[config.mk]
export PLATFORM = asap7
export DESIGN_NAME = pipe_stall_ctrl_flat
export DESIGN_NICKNAME = d
export VERILOG_FILES = /design/src/rtl/pipe_stall_ctrl_pkg.sv /design/src/rtl/pipe_stall_ctrl_if.sv /design/src/rtl/pipe_perf_cnt.sv /design/src/rtl/pipe_stall_ctrl.sv /design/src/flat_wrapper.sv
export SDC_FILE = /design/constraint.sdc
export NUM_CORES = 1
export LEC_CHECK = 0
export BUFFER_PORTS_ARGS = -buffer_cell BUFx2_ASAP7_75t_R
export CORE_MARGIN = 1
export CORE_UTILIZATION = 32
export CORNER = WC
export DETAILED_ROUTE_END_ITERATION = 12
export MAX_ROUTING_LAYER = M5
export PLACE_DENSITY_LB_ADDON = 0.08
export SYNTH_ARGS = -nofsm -noshare
export SYNTH_HDL_FRONTEND = slang
export SYNTH_SLANG_ARGS = --single-unit
[constraint.sdc]
# times in ps, capacitances in fF
create_clock -name clk_in -period 300 [get_ports clk_in]
set_input_delay 60 -clock clk_in [delete_from_list [all_inputs] [get_ports clk_in]]
set_output_delay 60 -clock clk_in [all_outputs]
set_load 0.5 [all_outputs]
[src/rtl/pipe_stall_ctrl_pkg.sv]
// Shared types and constants for the pipeline stall/flush sequencer.
//   latency      : n/a (types, constants and one constant function only)
//   backpressure : n/a
// Contents: stage indices into the stall vector, sequencer state encoding, stall masks.
package pipe_stall_ctrl_pkg;

  localparam int NUM_STG    = 5;
  // Bit positions in the stall vector; ID/EX sits at bit 2 between these.
  localparam int STG_PC     = 0;
  localparam int STG_IF_ID  = 1;
  localparam int STG_EX_MEM = 3;
  localparam int STG_MEM_WB = 4;

  // Flush counter only needs to reach FLUSH_CYCLES-1 (at most 3).
  localparam int CNT_W = 2;

  typedef enum logic [1:0] {
    PCS_RUN   = 2'd0,
    PCS_MEMW  = 2'd1,
    PCS_FLUSH = 2'd2
  } pcs_state_e;

  // Mask that holds every stage from PC up to and including stage 'stg'.
  function automatic logic [NUM_STG-1:0] hold_through(input int stg);
    return NUM_STG'((32'd1 << (stg + 1)) - 32'd1);
  endfunction

  localparam logic [NUM_STG-1:0] STALL_IF  = hold_through(STG_PC);      // 00001
  localparam logic [NUM_STG-1:0] STALL_LU  = hold_through(STG_IF_ID);   // 00011
  localparam logic [NUM_STG-1:0] STALL_MEM = hold_through(STG_EX_MEM);  // 01111
  localparam logic [NUM_STG-1:0] STALL_ALL = hold_through(STG_MEM_WB);  // 11111

endpackage

[src/rtl/pipe_stall_ctrl_if.sv]
// Event/control bundle between the pipeline and the stall sequencer.
//   latency      : n/a (wires only)
//   backpressure : rdy_in low requests a full pipeline freeze
// Ports: master = pipeline side (drives events, consumes controls); slave = sequencer side.
interface pipe_stall_ctrl_if #(
  parameter int PERF_W = 32
);
  logic              rdy_in;
  logic              if_busy;
  logic              mem_busy;
  logic              id_load_use;
  logic              ex_branch_taken;
  logic [31:0]       ex_branch_target;
  logic [4:0]        stall;
  logic              flush_if_id;
  logic              flush_id_ex;
  logic              pc_redirect;
  logic [31:0]       pc_target;
  logic [PERF_W-1:0] perf_stall_cnt;
  logic [PERF_W-1:0] perf_flush_cnt;
  logic [PERF_W-1:0] perf_lu_cnt;

  modport master (
    output rdy_in, if_busy, mem_busy, id_load_use, ex_branch_taken, ex_branch_target,
    input  stall, flush_if_id, flush_id_ex, pc_redirect, pc_target,
    input  perf_stall_cnt, perf_flush_cnt, perf_lu_cnt
  );

  modport slave (
    input  rdy_in, if_busy, mem_busy, id_load_use, ex_branch_taken, ex_branch_target,
    output stall, flush_if_id, flush_id_ex, pc_redirect, pc_target,
    output perf_stall_cnt, perf_flush_cnt, perf_lu_cnt
  );
endinterface

[src/rtl/pipe_perf_cnt.sv]
// Saturating event counter: counts enable cycles, sticks at all-ones.
//   latency      : count visible one cycle after the enabled edge
//   backpressure : none; en is sampled every cycle
// Ports: clk_in, rst_in (sync, active-high), en, cnt[W-1:0].
module pipe_perf_cnt #(
  parameter int W = 32
) (
  input  logic         clk_in,
  input  logic         rst_in,
  input  logic         en,
  output logic [W-1:0] cnt
);

  always_ff @(posedge clk_in) begin
    if (rst_in) begin
      cnt <= '0;
    end else if (en && (cnt != {W{1'b1}})) begin
      cnt <= cnt + W'(1);
    end
  end

endmodule

[src/rtl/pipe_stall_ctrl.sv]
// Stall/flush sequencer: arbitrates mem-busy, redirect, load-use, fetch-busy into stage controls.
//   latency      : controls are combinational from state + inputs (0 cycles); state/counters registered
//   backpressure : rdy_in low stalls all five stages and freezes state and counters
// Ports: clk_in, rst_in (sync, active-high), bus (pipe_stall_ctrl_if.slave).
// Build option: define PERF_CNT_EN to enable the three saturating perf counters; otherwise they read 0.
module pipe_stall_ctrl
  import pipe_stall_ctrl_pkg::*;
#(
  parameter int FLUSH_CYCLES = 1,   // cycles flush_if_id stays high after a redirect (1..4)
  parameter int PERF_W       = 32
) (
  input  logic                clk_in,
  input  logic                rst_in,
  pipe_stall_ctrl_if.slave    bus
);

  localparam logic [CNT_W-1:0] FLUSH_RELOAD   = CNT_W'(FLUSH_CYCLES - 1);
  localparam pcs_state_e       AFTER_REDIRECT = (FLUSH_CYCLES > 1) ? PCS_FLUSH : PCS_RUN;

  pcs_state_e         state_q, state_d;
  logic [CNT_W-1:0]   cnt_q, cnt_d;
  logic [NUM_STG-1:0] stall;
  logic               flush_if_id;
  logic               flush_id_ex;
  logic               pc_redirect;
  logic [31:0]        pc_target;
  logic               do_redirect;

  always_ff @(posedge clk_in) begin
    if (rst_in) begin
      state_q <= PCS_RUN;
      cnt_q   <= '0;
    end else begin
      state_q <= state_d;
      cnt_q   <= cnt_d;
    end
  end

  always_comb begin
    stall       = '0;
    flush_if_id = 1'b0;
    flush_id_ex = 1'b0;
    pc_redirect = 1'b0;
    pc_target   = '0;
    do_redirect = 1'b0;
    state_d     = state_q;
    cnt_d       = cnt_q;

    if (!bus.rdy_in) begin
      stall = STALL_ALL;
    end else begin
      case (state_q)
        PCS_FLUSH: begin
          if (bus.mem_busy) begin
            // Keep squashing the fetch slot while MEM holds; count pauses.
            stall       = STALL_MEM;
            flush_if_id = 1'b1;
          end else if (bus.ex_branch_taken) begin
            do_redirect = 1'b1;
          end else begin
            flush_if_id = 1'b1;
            cnt_d       = cnt_q - CNT_W'(1);
            if (cnt_q == CNT_W'(1)) begin
              state_d = PCS_RUN;
            end
          end
        end
        default: begin
          // RUN and MEM_WAIT share this path: once memory releases, MEM_WAIT
          // resolves exactly like RUN so a branch parked in EX still redirects.
          if (bus.mem_busy) begin
            stall   = STALL_MEM;
            state_d = PCS_MEMW;
          end else if (bus.ex_branch_taken) begin
            do_redirect = 1'b1;
          end else begin
            state_d = PCS_RUN;
            if (bus.id_load_use) begin
              stall       = STALL_LU;
              flush_id_ex = 1'b1;
            end else if (bus.if_busy) begin
              stall       = STALL_IF;
              flush_if_id = 1'b1;
            end
          end
        end
      endcase

      if (do_redirect) begin
        pc_redirect = 1'b1;
        pc_target   = bus.ex_branch_target;
        flush_if_id = 1'b1;
        flush_id_ex = 1'b1;
        state_d     = AFTER_REDIRECT;
        cnt_d       = FLUSH_RELOAD;
      end
    end
  end

  assign bus.stall       = stall;
  assign bus.flush_if_id = flush_if_id;
  assign bus.flush_id_ex = flush_id_ex;
  assign bus.pc_redirect = pc_redirect;
  assign bus.pc_target   = pc_target;

`ifdef PERF_CNT_EN
  logic stall_ev;
  logic lu_ev;

  // Controls are all zero while frozen except stall, hence the rdy_in gate here only.
  assign stall_ev = bus.rdy_in & (|stall);
  // flush_id_ex without a redirect is the load-use bubble.
  assign lu_ev    = flush_id_ex & ~pc_redirect;

  pipe_perf_cnt #(.W(PERF_W)) u_stall_cnt (
    .clk_in (clk_in), .rst_in (rst_in), .en (stall_ev),    .cnt (bus.perf_stall_cnt)
  );
  pipe_perf_cnt #(.W(PERF_W)) u_flush_cnt (
    .clk_in (clk_in), .rst_in (rst_in), .en (pc_redirect), .cnt (bus.perf_flush_cnt)
  );
  pipe_perf_cnt #(.W(PERF_W)) u_lu_cnt (
    .clk_in (clk_in), .rst_in (rst_in), .en (lu_ev),       .cnt (bus.perf_lu_cnt)
  );
`else
  assign bus.perf_stall_cnt = {PERF_W{1'b0}};
  assign bus.perf_flush_cnt = {PERF_W{1'b0}};
  assign bus.perf_lu_cnt    = {PERF_W{1'b0}};
`endif

endmodule

[src/flat_wrapper.sv]
// flat-port wrapper written by rule: the top's interface ports become plain ports
module pipe_stall_ctrl_flat import pipe_stall_ctrl_pkg::*;
#(
  parameter int FLUSH_CYCLES = 1,                                                           
  parameter int PERF_W       = 32
)
  (clk_in, rst_in, bus_rdy_in, bus_if_busy, bus_mem_busy, bus_id_load_use, bus_ex_branch_taken, bus_ex_branch_target, bus_stall, bus_flush_if_id, bus_flush_id_ex, bus_pc_redirect, bus_pc_target, bus_perf_stall_cnt, bus_perf_flush_cnt, bus_perf_lu_cnt);
  pipe_stall_ctrl_if #(.PERF_W(PERF_W)) bus_i ();
  input  logic clk_in;
  input  logic rst_in;
  input wire logic [$bits(bus_i.rdy_in)-1:0] bus_rdy_in;
  input wire logic [$bits(bus_i.if_busy)-1:0] bus_if_busy;
  input wire logic [$bits(bus_i.mem_busy)-1:0] bus_mem_busy;
  input wire logic [$bits(bus_i.id_load_use)-1:0] bus_id_load_use;
  input wire logic [$bits(bus_i.ex_branch_taken)-1:0] bus_ex_branch_taken;
  input wire logic [$bits(bus_i.ex_branch_target)-1:0] bus_ex_branch_target;
  output wire logic [$bits(bus_i.stall)-1:0] bus_stall;
  output wire logic [$bits(bus_i.flush_if_id)-1:0] bus_flush_if_id;
  output wire logic [$bits(bus_i.flush_id_ex)-1:0] bus_flush_id_ex;
  output wire logic [$bits(bus_i.pc_redirect)-1:0] bus_pc_redirect;
  output wire logic [$bits(bus_i.pc_target)-1:0] bus_pc_target;
  output wire logic [$bits(bus_i.perf_stall_cnt)-1:0] bus_perf_stall_cnt;
  output wire logic [$bits(bus_i.perf_flush_cnt)-1:0] bus_perf_flush_cnt;
  output wire logic [$bits(bus_i.perf_lu_cnt)-1:0] bus_perf_lu_cnt;
  assign bus_i.rdy_in = bus_rdy_in;
  assign bus_i.if_busy = bus_if_busy;
  assign bus_i.mem_busy = bus_mem_busy;
  assign bus_i.id_load_use = bus_id_load_use;
  assign bus_i.ex_branch_taken = bus_ex_branch_taken;
  assign bus_i.ex_branch_target = bus_ex_branch_target;
  assign bus_stall = bus_i.stall;
  assign bus_flush_if_id = bus_i.flush_if_id;
  assign bus_flush_id_ex = bus_i.flush_id_ex;
  assign bus_pc_redirect = bus_i.pc_redirect;
  assign bus_pc_target = bus_i.pc_target;
  assign bus_perf_stall_cnt = bus_i.perf_stall_cnt;
  assign bus_perf_flush_cnt = bus_i.perf_flush_cnt;
  assign bus_perf_lu_cnt = bus_i.perf_lu_cnt;
  pipe_stall_ctrl #(.FLUSH_CYCLES(FLUSH_CYCLES), .PERF_W(PERF_W)) u_core (.clk_in(clk_in), .rst_in(rst_in), .bus(bus_i));
endmodule
==> results of run 1 <==
final timing paths:
| check | start | endpoint | depth (start not counted) | slack (ps) |
|---|---|---|---|---|
| max | bus_mem_busy | bus_pc_target[20] | 6 | 4 |
| min | bus_ex_branch_target[29] | bus_pc_target[29] | 3 | 188 |
through the flow:
step,utilization [%],total power (W)
floorplan,-,0.00002697
global placement,44.41,0.00002252
detailed placement,44.41,0.00002250
CTS,44.41,0.00002254
global route,44.41,0.00002529
finish,44.41,0.00002324
final cells by class:
type	instances	share of cell area, %
tie	96	26.09
inverter	5	1.540
tap	44	7.971
timing repair buffer	83	38.59
multi-input combinational	40	25.82
power breakdown:
part / internal (W) / switching (W) / total [W]
clock: 0 / 0 / 0
sequential: 0 / 0 / 0
combinational: 0.0000129 / 0.0000102 / 0.0000232
synth_stat cells, drive strengths merged:
library cell	instances
BUF	100
AND2	34
INV	5
AO21	3
AND3	1
OA21	1
OR2	1
TIELO	1
logic make-up (layout without fill, tap and decap cells):
| logic type | Yosys count | in the layout | share of synthesized area, % |
|---|---|---|---|
| AOI/OAI and AO/OA | 4 | 4 | 3.019 |
| buffers and inverters | 105 | 88 | 65.22 |
| other | 1 | 96 | 0.3623 |
| and+or+nand+nor | 36 | 36 | 31.40 |
layer usage:
metal	vias up	track usage (%)	wire, um
M7	-	-	0
M6	0	-	0
M5	0	5.328	61
M4	91	2.663	48
M3	175	8.825	112
M2	398	11.77	113
M1	397	-	-
==> run summary, run 1 <==
Ports = 175
Port buffer count = 77
Die H = 8.142 um
Worst-path cell chain = BUFx2 -> INVx2 -> AND3x4 -> BUFx6f -> AND2x2 -> BUFx2
Status = finished, final reports clean
Cell Area, Placed = 16.10 um^2
Slew Viols, Final = 0
Post-route minimum period = 295.8 ps
Critical-path maximum fanout = 15
DRC = 0
Hold buffers post-CTS = 0
Layout Nets = 265
HPWL Detailed = 330.8 um
Hold_ws = 188.3 ps
Core Area = 36.25 um^2
Sequential Area = 0 um^2
Die W = 8.142 um
Sequential cell count = 0
Worst-margin pin slew = 30.25 ps
DRT iter0 DRCs = 0
Leading cell types in the layout, fill and taps excluded = TIELOx1 (96), BUFx2 (80), AND2x2 (25), AND2x4 (9)
Vias = 1061
Die ar. = 66.29 um^2
Row count = 22
Leak = 220.3 nW
Antenna cells = 0
Area Growth Syn to Fin = 33.34%
Post-Layout Cell Count = 268
Drt wl/cell = 1.254 um
Most common cell after layout, fill and taps aside = TIELOx1
Synth top area share = 58.57%
Final antenna-violating net count = 0
RD Place Congestion = 0.5668
FILL cells = 256
CTS resizes = 0
Max_slew headroom = 90.55%
Multi-input gate area = 4.155 um^2
Critical-path top delay cell = AND3x4
CP bufs+invs = 4
Sequential element share of the synthesized area = 0%
Global Route Usage Sum = 7.405%
Final setup vio count = 0
Area leader, netlist = BUFx2
Final hold vios = 0
Final Cell Area = 16.10 um^2
Class of the worst hold path = input pin to output pin
Post-CTS setup buffer count = 0
Syn_area_per_cell = 0.08268 um^2
Max frequency = 3381 MHz
Share of layout cells above drive strength 1 = 54.46%
Pwr per Cell Area = 1444 nW/um^2
Final period util = 98.60%
Largest net degree at the start of global routing = 16
Post-synth cell types = 12
First-pass GRT wire length = 492 um
Ranking of synthesized cells by area = BUFx2 (59%), AND2x2 (18%), AND2x4 (11%), BUFx6f (2.4%), AO21x1 (2.2%)
Vias in the first global route = 1216
WL final = 336 um
Startpoint types = input pin
Ys Warns = 1
Critical Path Max Stage Delay = 44 ps
Crit path DAT = 236 ps
1st-pass router iterations = 1
Dpl ws = 3.485 ps
Cells after synthesis = 146
Initial Util = 33.31%
RSZ-0062 raised after global routing = yes
CLK BUF = 0
CP top delay family = buffers and inverters
Post-Place Cells = 268
Post-Syn Area = 12.07 um^2
CP required = 240 ps
Setup crit end kind = output pin
Worst IR drop on VDD = 252.8 uV
Vias/cell = 3.959
PnR worst setup slack = 4.206 ps
Worst setup path category = input pin to output pin
Setup TNS = 0 ps
Most common cell on crit path = BUFx2
Overflow after GRT = 0
Max_cap viols = 0
Note: power is estimated with default switching activity, not from simulation.
==> run 2, diff against run 1 <==
--- a/config.mk
+++ b/config.mk
@@ -11,7 +11,8 @@
 export CORNER = WC
 export DETAILED_ROUTE_END_ITERATION = 12
 export MAX_ROUTING_LAYER = M5
-export PLACE_DENSITY_LB_ADDON = 0.08
+export PLACE_DENSITY = 0.92
+export SLEW_MARGIN = 30
 export SYNTH_ARGS = -nofsm -noshare
 export SYNTH_HDL_FRONTEND = slang
 export SYNTH_SLANG_ARGS = --single-unit
==> run 2 against run 1 <==
  * Via count rose by 1.0%
  * First-iteration DRC count increased by 5
  * Clock-buffer cell count did not move
  * Critical path depth unchanged
  * Sequential share of layout area unchanged
==> run summary, run 2 (same netlist as run 1, synthesis figures left out) <==
Status = finished, final reports clean (unchanged)
Endpoint, Worst Hold = bus_pc_target[25] (was bus_pc_target[29])
CP bufs+invs = 4 (unchanged)
Worst IR drop on VDD = 272.5 uV (was 252.8 uV)
CP required = 240 ps (about the same)
DRT iter0 DRCs = 5 (was 0)
Die ar. = 66.29 um^2 (unchanged)
WL final = 349 um (was 336 um)
Critical Path Max Stage Delay = 35 ps (was 44 ps)
CLK BUF = 0 (unchanged)
Routed M3 length = 126 um (was 112 um)
Final period util = 96.82% (was 98.60%)
Antenna cells = 0 (unchanged)
Global Route Usage Sum = 7.590% (was 7.405%)
Layout Nets = 262 (was 265)
Final hold vios = 0 (unchanged)
Max_cap viols = 0 (unchanged)
Area Growth Syn to Fin = 31.28% (was 33.34%)
Drt wl/cell = 1.317 um (was 1.254 um)
FILL cells = 207 (was 256)
DRT M2 WL = 108 um (was 113 um)
Die W = 8.142 um (unchanged)
Hold path cells = 3 (unchanged)
Hold Startpoint = bus_ex_branch_target[25] (was bus_ex_branch_target[29])
Final setup vio count = 0 (unchanged)
Worst setup path category = input pin to output pin (unchanged)
Worst path depth = 6 (unchanged)
CP top delay family = buffers and inverters (unchanged)
Post-CTS setup buffer count = 0 (unchanged)
PnR worst setup slack = 9.533 ps (was 4.206 ps)
Core Area = 36.25 um^2 (unchanged)
Sequential cell count = 0 (unchanged)
Max_slew headroom = 80.87% (was 90.55%)
1st-pass router iterations = 4 (was 1)
Leak = 209.1 nW (was 220.3 nW)
Startpoint types = input pin (unchanged)
Most common cell on crit path = BUFx2 (unchanged)
Critical-path maximum fanout = 4 (was 15)
HPWL Detailed = 333.8 um (was 330.8 um)
Class of the worst hold path = input pin to output pin (unchanged)
Vias in the first global route = 1183 (was 1216)
Dpl ws = -14.55 ps (was 3.485 ps)
Leading cell types in the layout, fill and taps excluded = TIELOx1 (96), BUFx2 (79), AND2x2 (25), AND2x4 (9) (was TIELOx1 (96), BUFx2 (80), AND2x2 (25), AND2x4 (9))
Final antenna-violating net count = 0 (unchanged)
Worst-path cell chain = BUFx2 -> BUFx2 -> AND2x2 -> INVx2 -> AO21x1 -> BUFx2 (was BUFx2 -> INVx2 -> AND3x4 -> BUFx6f -> AND2x2 -> BUFx2)
Crit path DAT = 230 ps (was 236 ps)
Most common cell after layout, fill and taps aside = TIELOx1 (unchanged)
Sequential Area = 0 um^2 (unchanged)
Ports = 175 (unchanged)
Row count = 22 (unchanged)
Multi-input gate area = 4.359 um^2 (was 4.155 um^2)
Share of layout cells above drive strength 1 = 53.85% (was 54.46%)
Post-route minimum period = 290.5 ps (was 295.8 ps)
Util after Layout = 43.72% (was 44.41%)
Routed wl M4 = 49 um (was 48 um)
First-pass GRT wire length = 504 um (was 492 um)
Vias/cell = 4.045 (was 3.959)
Vias = 1072 (was 1061)
Hold buffers post-CTS = 0 (unchanged)
Critical-path top delay cell = AND2x2 (was AND3x4)
RSZ-0062 raised after global routing = no (was yes)
Die H = 8.142 um (unchanged)
Overflow after GRT = 0 (unchanged)
Setup crit end kind = output pin (unchanged)
Worst-margin pin slew = 61.23 ps (was 30.25 ps)
Largest net degree at the start of global routing = 18 (was 16)
RD Place Congestion = 0.5691 (was 0.5668)
Port buffer count = 77 (unchanged)
Initial Util = 33.31% (unchanged)
DRC = 0 (unchanged)
Max frequency = 3443 MHz (was 3381 MHz)
Pwr per Cell Area = 1449 nW/um^2 (was 1444 nW/um^2)
Slew Viols, Final = 0 (unchanged)
run 2: cell count changes in the layout (fill, tap and decap cells not counted), sizes merged:
| cell | before | now |
|---|---|---|
| AND3 | 1 | 2 |
| BUF | 83 | 79 |
run 2: report_power, final:
group / switching (W) / internal (W)
sequential: 0 / 0
clock: 0 / 0
combinational: 0.0000104 / 0.0000123
total: 0.0000104 / 0.0000123
run 2: stage by stage:
stage	std cells	total power, W	area, um^2	hold WS [ps]	setup TNS, ps
after global placement	264	0.00002142	15.64	188.0	-395.2
final	265	0.00002296	15.85	188.2	0
after floorplan	241	0.00002697	16.23	125.1	0
after detailed placement	264	0.00002161	15.64	188.4	-402.7
after CTS	265	0.00002211	15.85	188.5	0
after global routing	265	0.00002489	15.85	189.9	0
run 2: routing by layer:
metal  up-vias  share of wire [%]  GRT usage [%]
M5           0                 18          5.328
M4          91                 14          2.724
M3         179                 36          10.31
M6           0                  0              -
M1         393                  -              -
M2         409                 31          10.72
M7           -                  0              -
run 2: worst max path at each step:
stage | start | to
2_1_floorplan | bus_mem_busy | bus_pc_target[10]
3_5_place_dp | bus_mem_busy | bus_pc_target[12]
3_3_place_gp | bus_mem_busy | bus_pc_target[14]
6_report | bus_rdy_in | bus_stall[0]
5_1_grt | bus_mem_busy | bus_pc_target[2]
4_1_cts | bus_mem_busy | bus_pc_target[2]
run 2: area by class of cell:
| class | instances | share of cell area [%] |
|---|---|---|
| timing repair buffer | 79 | 36.34 |
| multi-input combinational | 41 | 27.51 |
| tie | 96 | 26.49 |
| tap | 44 | 8.096 |
| inverter | 5 | 1.564 |
run 2: tightest hold or removal path, cell delays in order:
cell,delay (ps)
BUFx2,20
AND2x4,25
BUFx2,23
run 2: what timing repair did:
item / CTS / global route
gates resized for setup: 1 / 0
endpoints found under the setup margin: 32 / 0
endpoints found under the hold margin: 0 / 0
==> run 3, diff against run 2 <==
==> constraint.sdc (replaced) <==
# times in ps, capacitances in fF
create_clock -name clk_in -period 300 [get_ports clk_in]
set_input_delay 45 -clock clk_in [delete_from_list [all_inputs] [get_ports clk_in]]
set_output_delay 45 -clock clk_in [all_outputs]
set_load 0.5 [all_outputs]
==> run 3 against run 2 <==
  * Utilization down 0.97 points
  * Combinational power down 3%
  * Hold slack worse by 37 ps
  * Power down 3.2%
  * Via count down 0.75%
  * Largest power group unchanged
  * Highest routed layer unchanged
==> run summary, run 3 (same netlist as run 1, synthesis figures left out) <==
Status = finished, final reports clean (unchanged)
Vias in the first global route = 1146 (was 1183)
Worst setup path category = input pin to output pin (unchanged)
Row count = 22 (unchanged)
Vias = 1064 (was 1072)
Max_slew headroom = 65.35% (was 80.87%)
Most common cell after layout, fill and taps aside = TIELOx1 (unchanged)
Pwr per Cell Area = 1434 nW/um^2 (was 1449 nW/um^2)
Critical-path top delay cell = AND3x4 (was AND2x2)
Slew Viols, Final = 0 (unchanged)
Setup TNS = 0 ps (unchanged)
Worst IR drop on VDD = 238.1 uV (was 272.5 uV)
Class of the worst hold path = input pin to output pin (unchanged)
Antenna cells = 0 (unchanged)
RSZ-0062 raised after global routing = no (unchanged)
Hold buffers post-CTS = 0 (unchanged)
Leak = 203.7 nW (was 209.1 nW)
Worst-path cell chain = BUFx2 -> INVx2 -> AND3x4 -> AND2x2 -> BUFx2 (was BUFx2 -> BUFx2 -> AND2x2 -> INVx2 -> AO21x1 -> BUFx2)
Startpoint types = input pin (unchanged)
Critical Path Max Stage Delay = 72 ps (was 35 ps)
Sequential Area = 0 um^2 (unchanged)
Initial Util = 33.31% (unchanged)
Critical-path maximum fanout = 33 (was 4)
Layout Nets = 259 (was 262)
Max frequency = 3463 MHz (was 3443 MHz)
Endpoint, Worst Hold = bus_stall[4] (was bus_pc_target[25])
Overflow after GRT = 0 (unchanged)
First-pass GRT wire length = 485 um (was 504 um)
Area Growth Syn to Fin = 28.38% (was 31.28%)
Final setup vio count = 0 (unchanged)
Die H = 8.142 um (unchanged)
DRT M2 WL = 112 um (was 108 um)
1st-pass router iterations = 1 (was 4)
RD Place Congestion = 0.5677 (was 0.5691)
Sequential cell count = 0 (unchanged)
Hold Startpoint = bus_rdy_in (was bus_ex_branch_target[25])
CP top delay family = simple AND/OR/NAND/NOR gates (was buffers and inverters)
Global Route Usage Sum = 7.292% (was 7.590%)
WL final = 339 um (was 349 um)
CTS resizes = 0 (was 1)
Max_cap viols = 0 (unchanged)
Final hold vios = 0 (unchanged)
Largest net degree at the start of global routing = 34 (was 18)
Post-CTS setup buffer count = 0 (unchanged)
Die ar. = 66.29 um^2 (unchanged)
CP bufs+invs = 3 (was 4)
Hold path cells = 3 (unchanged)
Core Area = 36.25 um^2 (unchanged)
CLK BUF = 0 (unchanged)
Share of layout cells above drive strength 1 = 53.21% (was 53.85%)
DRT iter0 DRCs = 0 (was 5)
Routed M3 length = 125 um (was 126 um)
Leading cell types in the layout, fill and taps excluded = TIELOx1 (96), BUFx2 (77), AND2x2 (25), AND2x4 (9) (was TIELOx1 (96), BUFx2 (79), AND2x2 (25), AND2x4 (9))
Most common cell on crit path = BUFx2 (unchanged)
Routed wl M4 = 42 um (was 49 um)
Final antenna-violating net count = 0 (unchanged)
DRC = 0 (unchanged)
Highest Signal Layer = M5 (unchanged)
Setup crit end kind = output pin (unchanged)
Drt wl/cell = 1.294 um (was 1.317 um)
Worst-margin pin slew = 110.9 ps (was 61.23 ps)
Cell Area, Placed = 15.50 um^2 (was 15.64 um^2)
Critical Path Source = bus_mem_busy (was bus_rdy_in)
Final period util = 96.25% (was 96.82%)
Post-route minimum period = 288.7 ps (was 290.5 ps)
Crit path DAT = 244 ps (was 230 ps)
CP required = 255 ps (was 240 ps)
Vias/cell = 4.061 (was 4.045)
Final Cell Area = 15.50 um^2 (was 15.85 um^2)
Ports = 175 (unchanged)
Die W = 8.142 um (unchanged)
Port buffer count = 77 (unchanged)
==> run 3: cell type report <==
cell class	count	area (um^2)
multi-input cells	40	4.155
repair buffers	77	5.613
tie cells	96	4.199
well taps	44	1.283
inverters	5	0.2479
fillers	204	20.75
==> run 3: where the power goes <==
| part | total (W) | internal (W) | leakage, nW | switching, W |
|---|---|---|---|---|
| sequential | 0 | 0 | 0 | 0 |
| combinational | 0.0000222 | 0.0000119 | 204 | 0.0000102 |
| clock | 0 | 0 | 0 | 0 |
==> run 3: tightest hold or removal path, cell delays in order <==
cell and delay (ps):
BUFx2 23, INVx1 11, BUFx2 27
==> run 3: how the worst max path moves through the flow <==
stage / endpoint / depth (start not counted)
finish: bus_pc_target[18] / 5
floorplan: bus_pc_target[10] / 4
detailed placement: bus_pc_target[12] / 5
CTS: bus_pc_target[12] / 5
global placement: bus_pc_target[14] / 5
global route: bus_pc_target[0] / 5
==> run 3: routing by layer <==
metal | vias up | GRT usage, %
M6 | 0 | -
M1 | 385 | -
M5 | 0 | 5.328
M2 | 415 | 10.99
M4 | 91 | 2.043
M3 | 173 | 9.592
M7 | - | -
==> run 3: through the flow <==
step | setup WS, ps | std cells | hold WS [ps] | total power (W) | util (%)
global route | 2.513 | 262 | 154.4 | 0.00002407 | 42.76
global placement | 14.64 | 262 | 151.5 | 0.00002108 | 42.76
detailed placement | 14.39 | 262 | 152.1 | 0.00002124 | 42.76
finish | 11.25 | 262 | 151.2 | 0.00002223 | 42.76
floorplan | 93.52 | 241 | 95.05 | 0.00002697 | -
CTS | 14.51 | 262 | 152.1 | 0.00002126 | 42.76
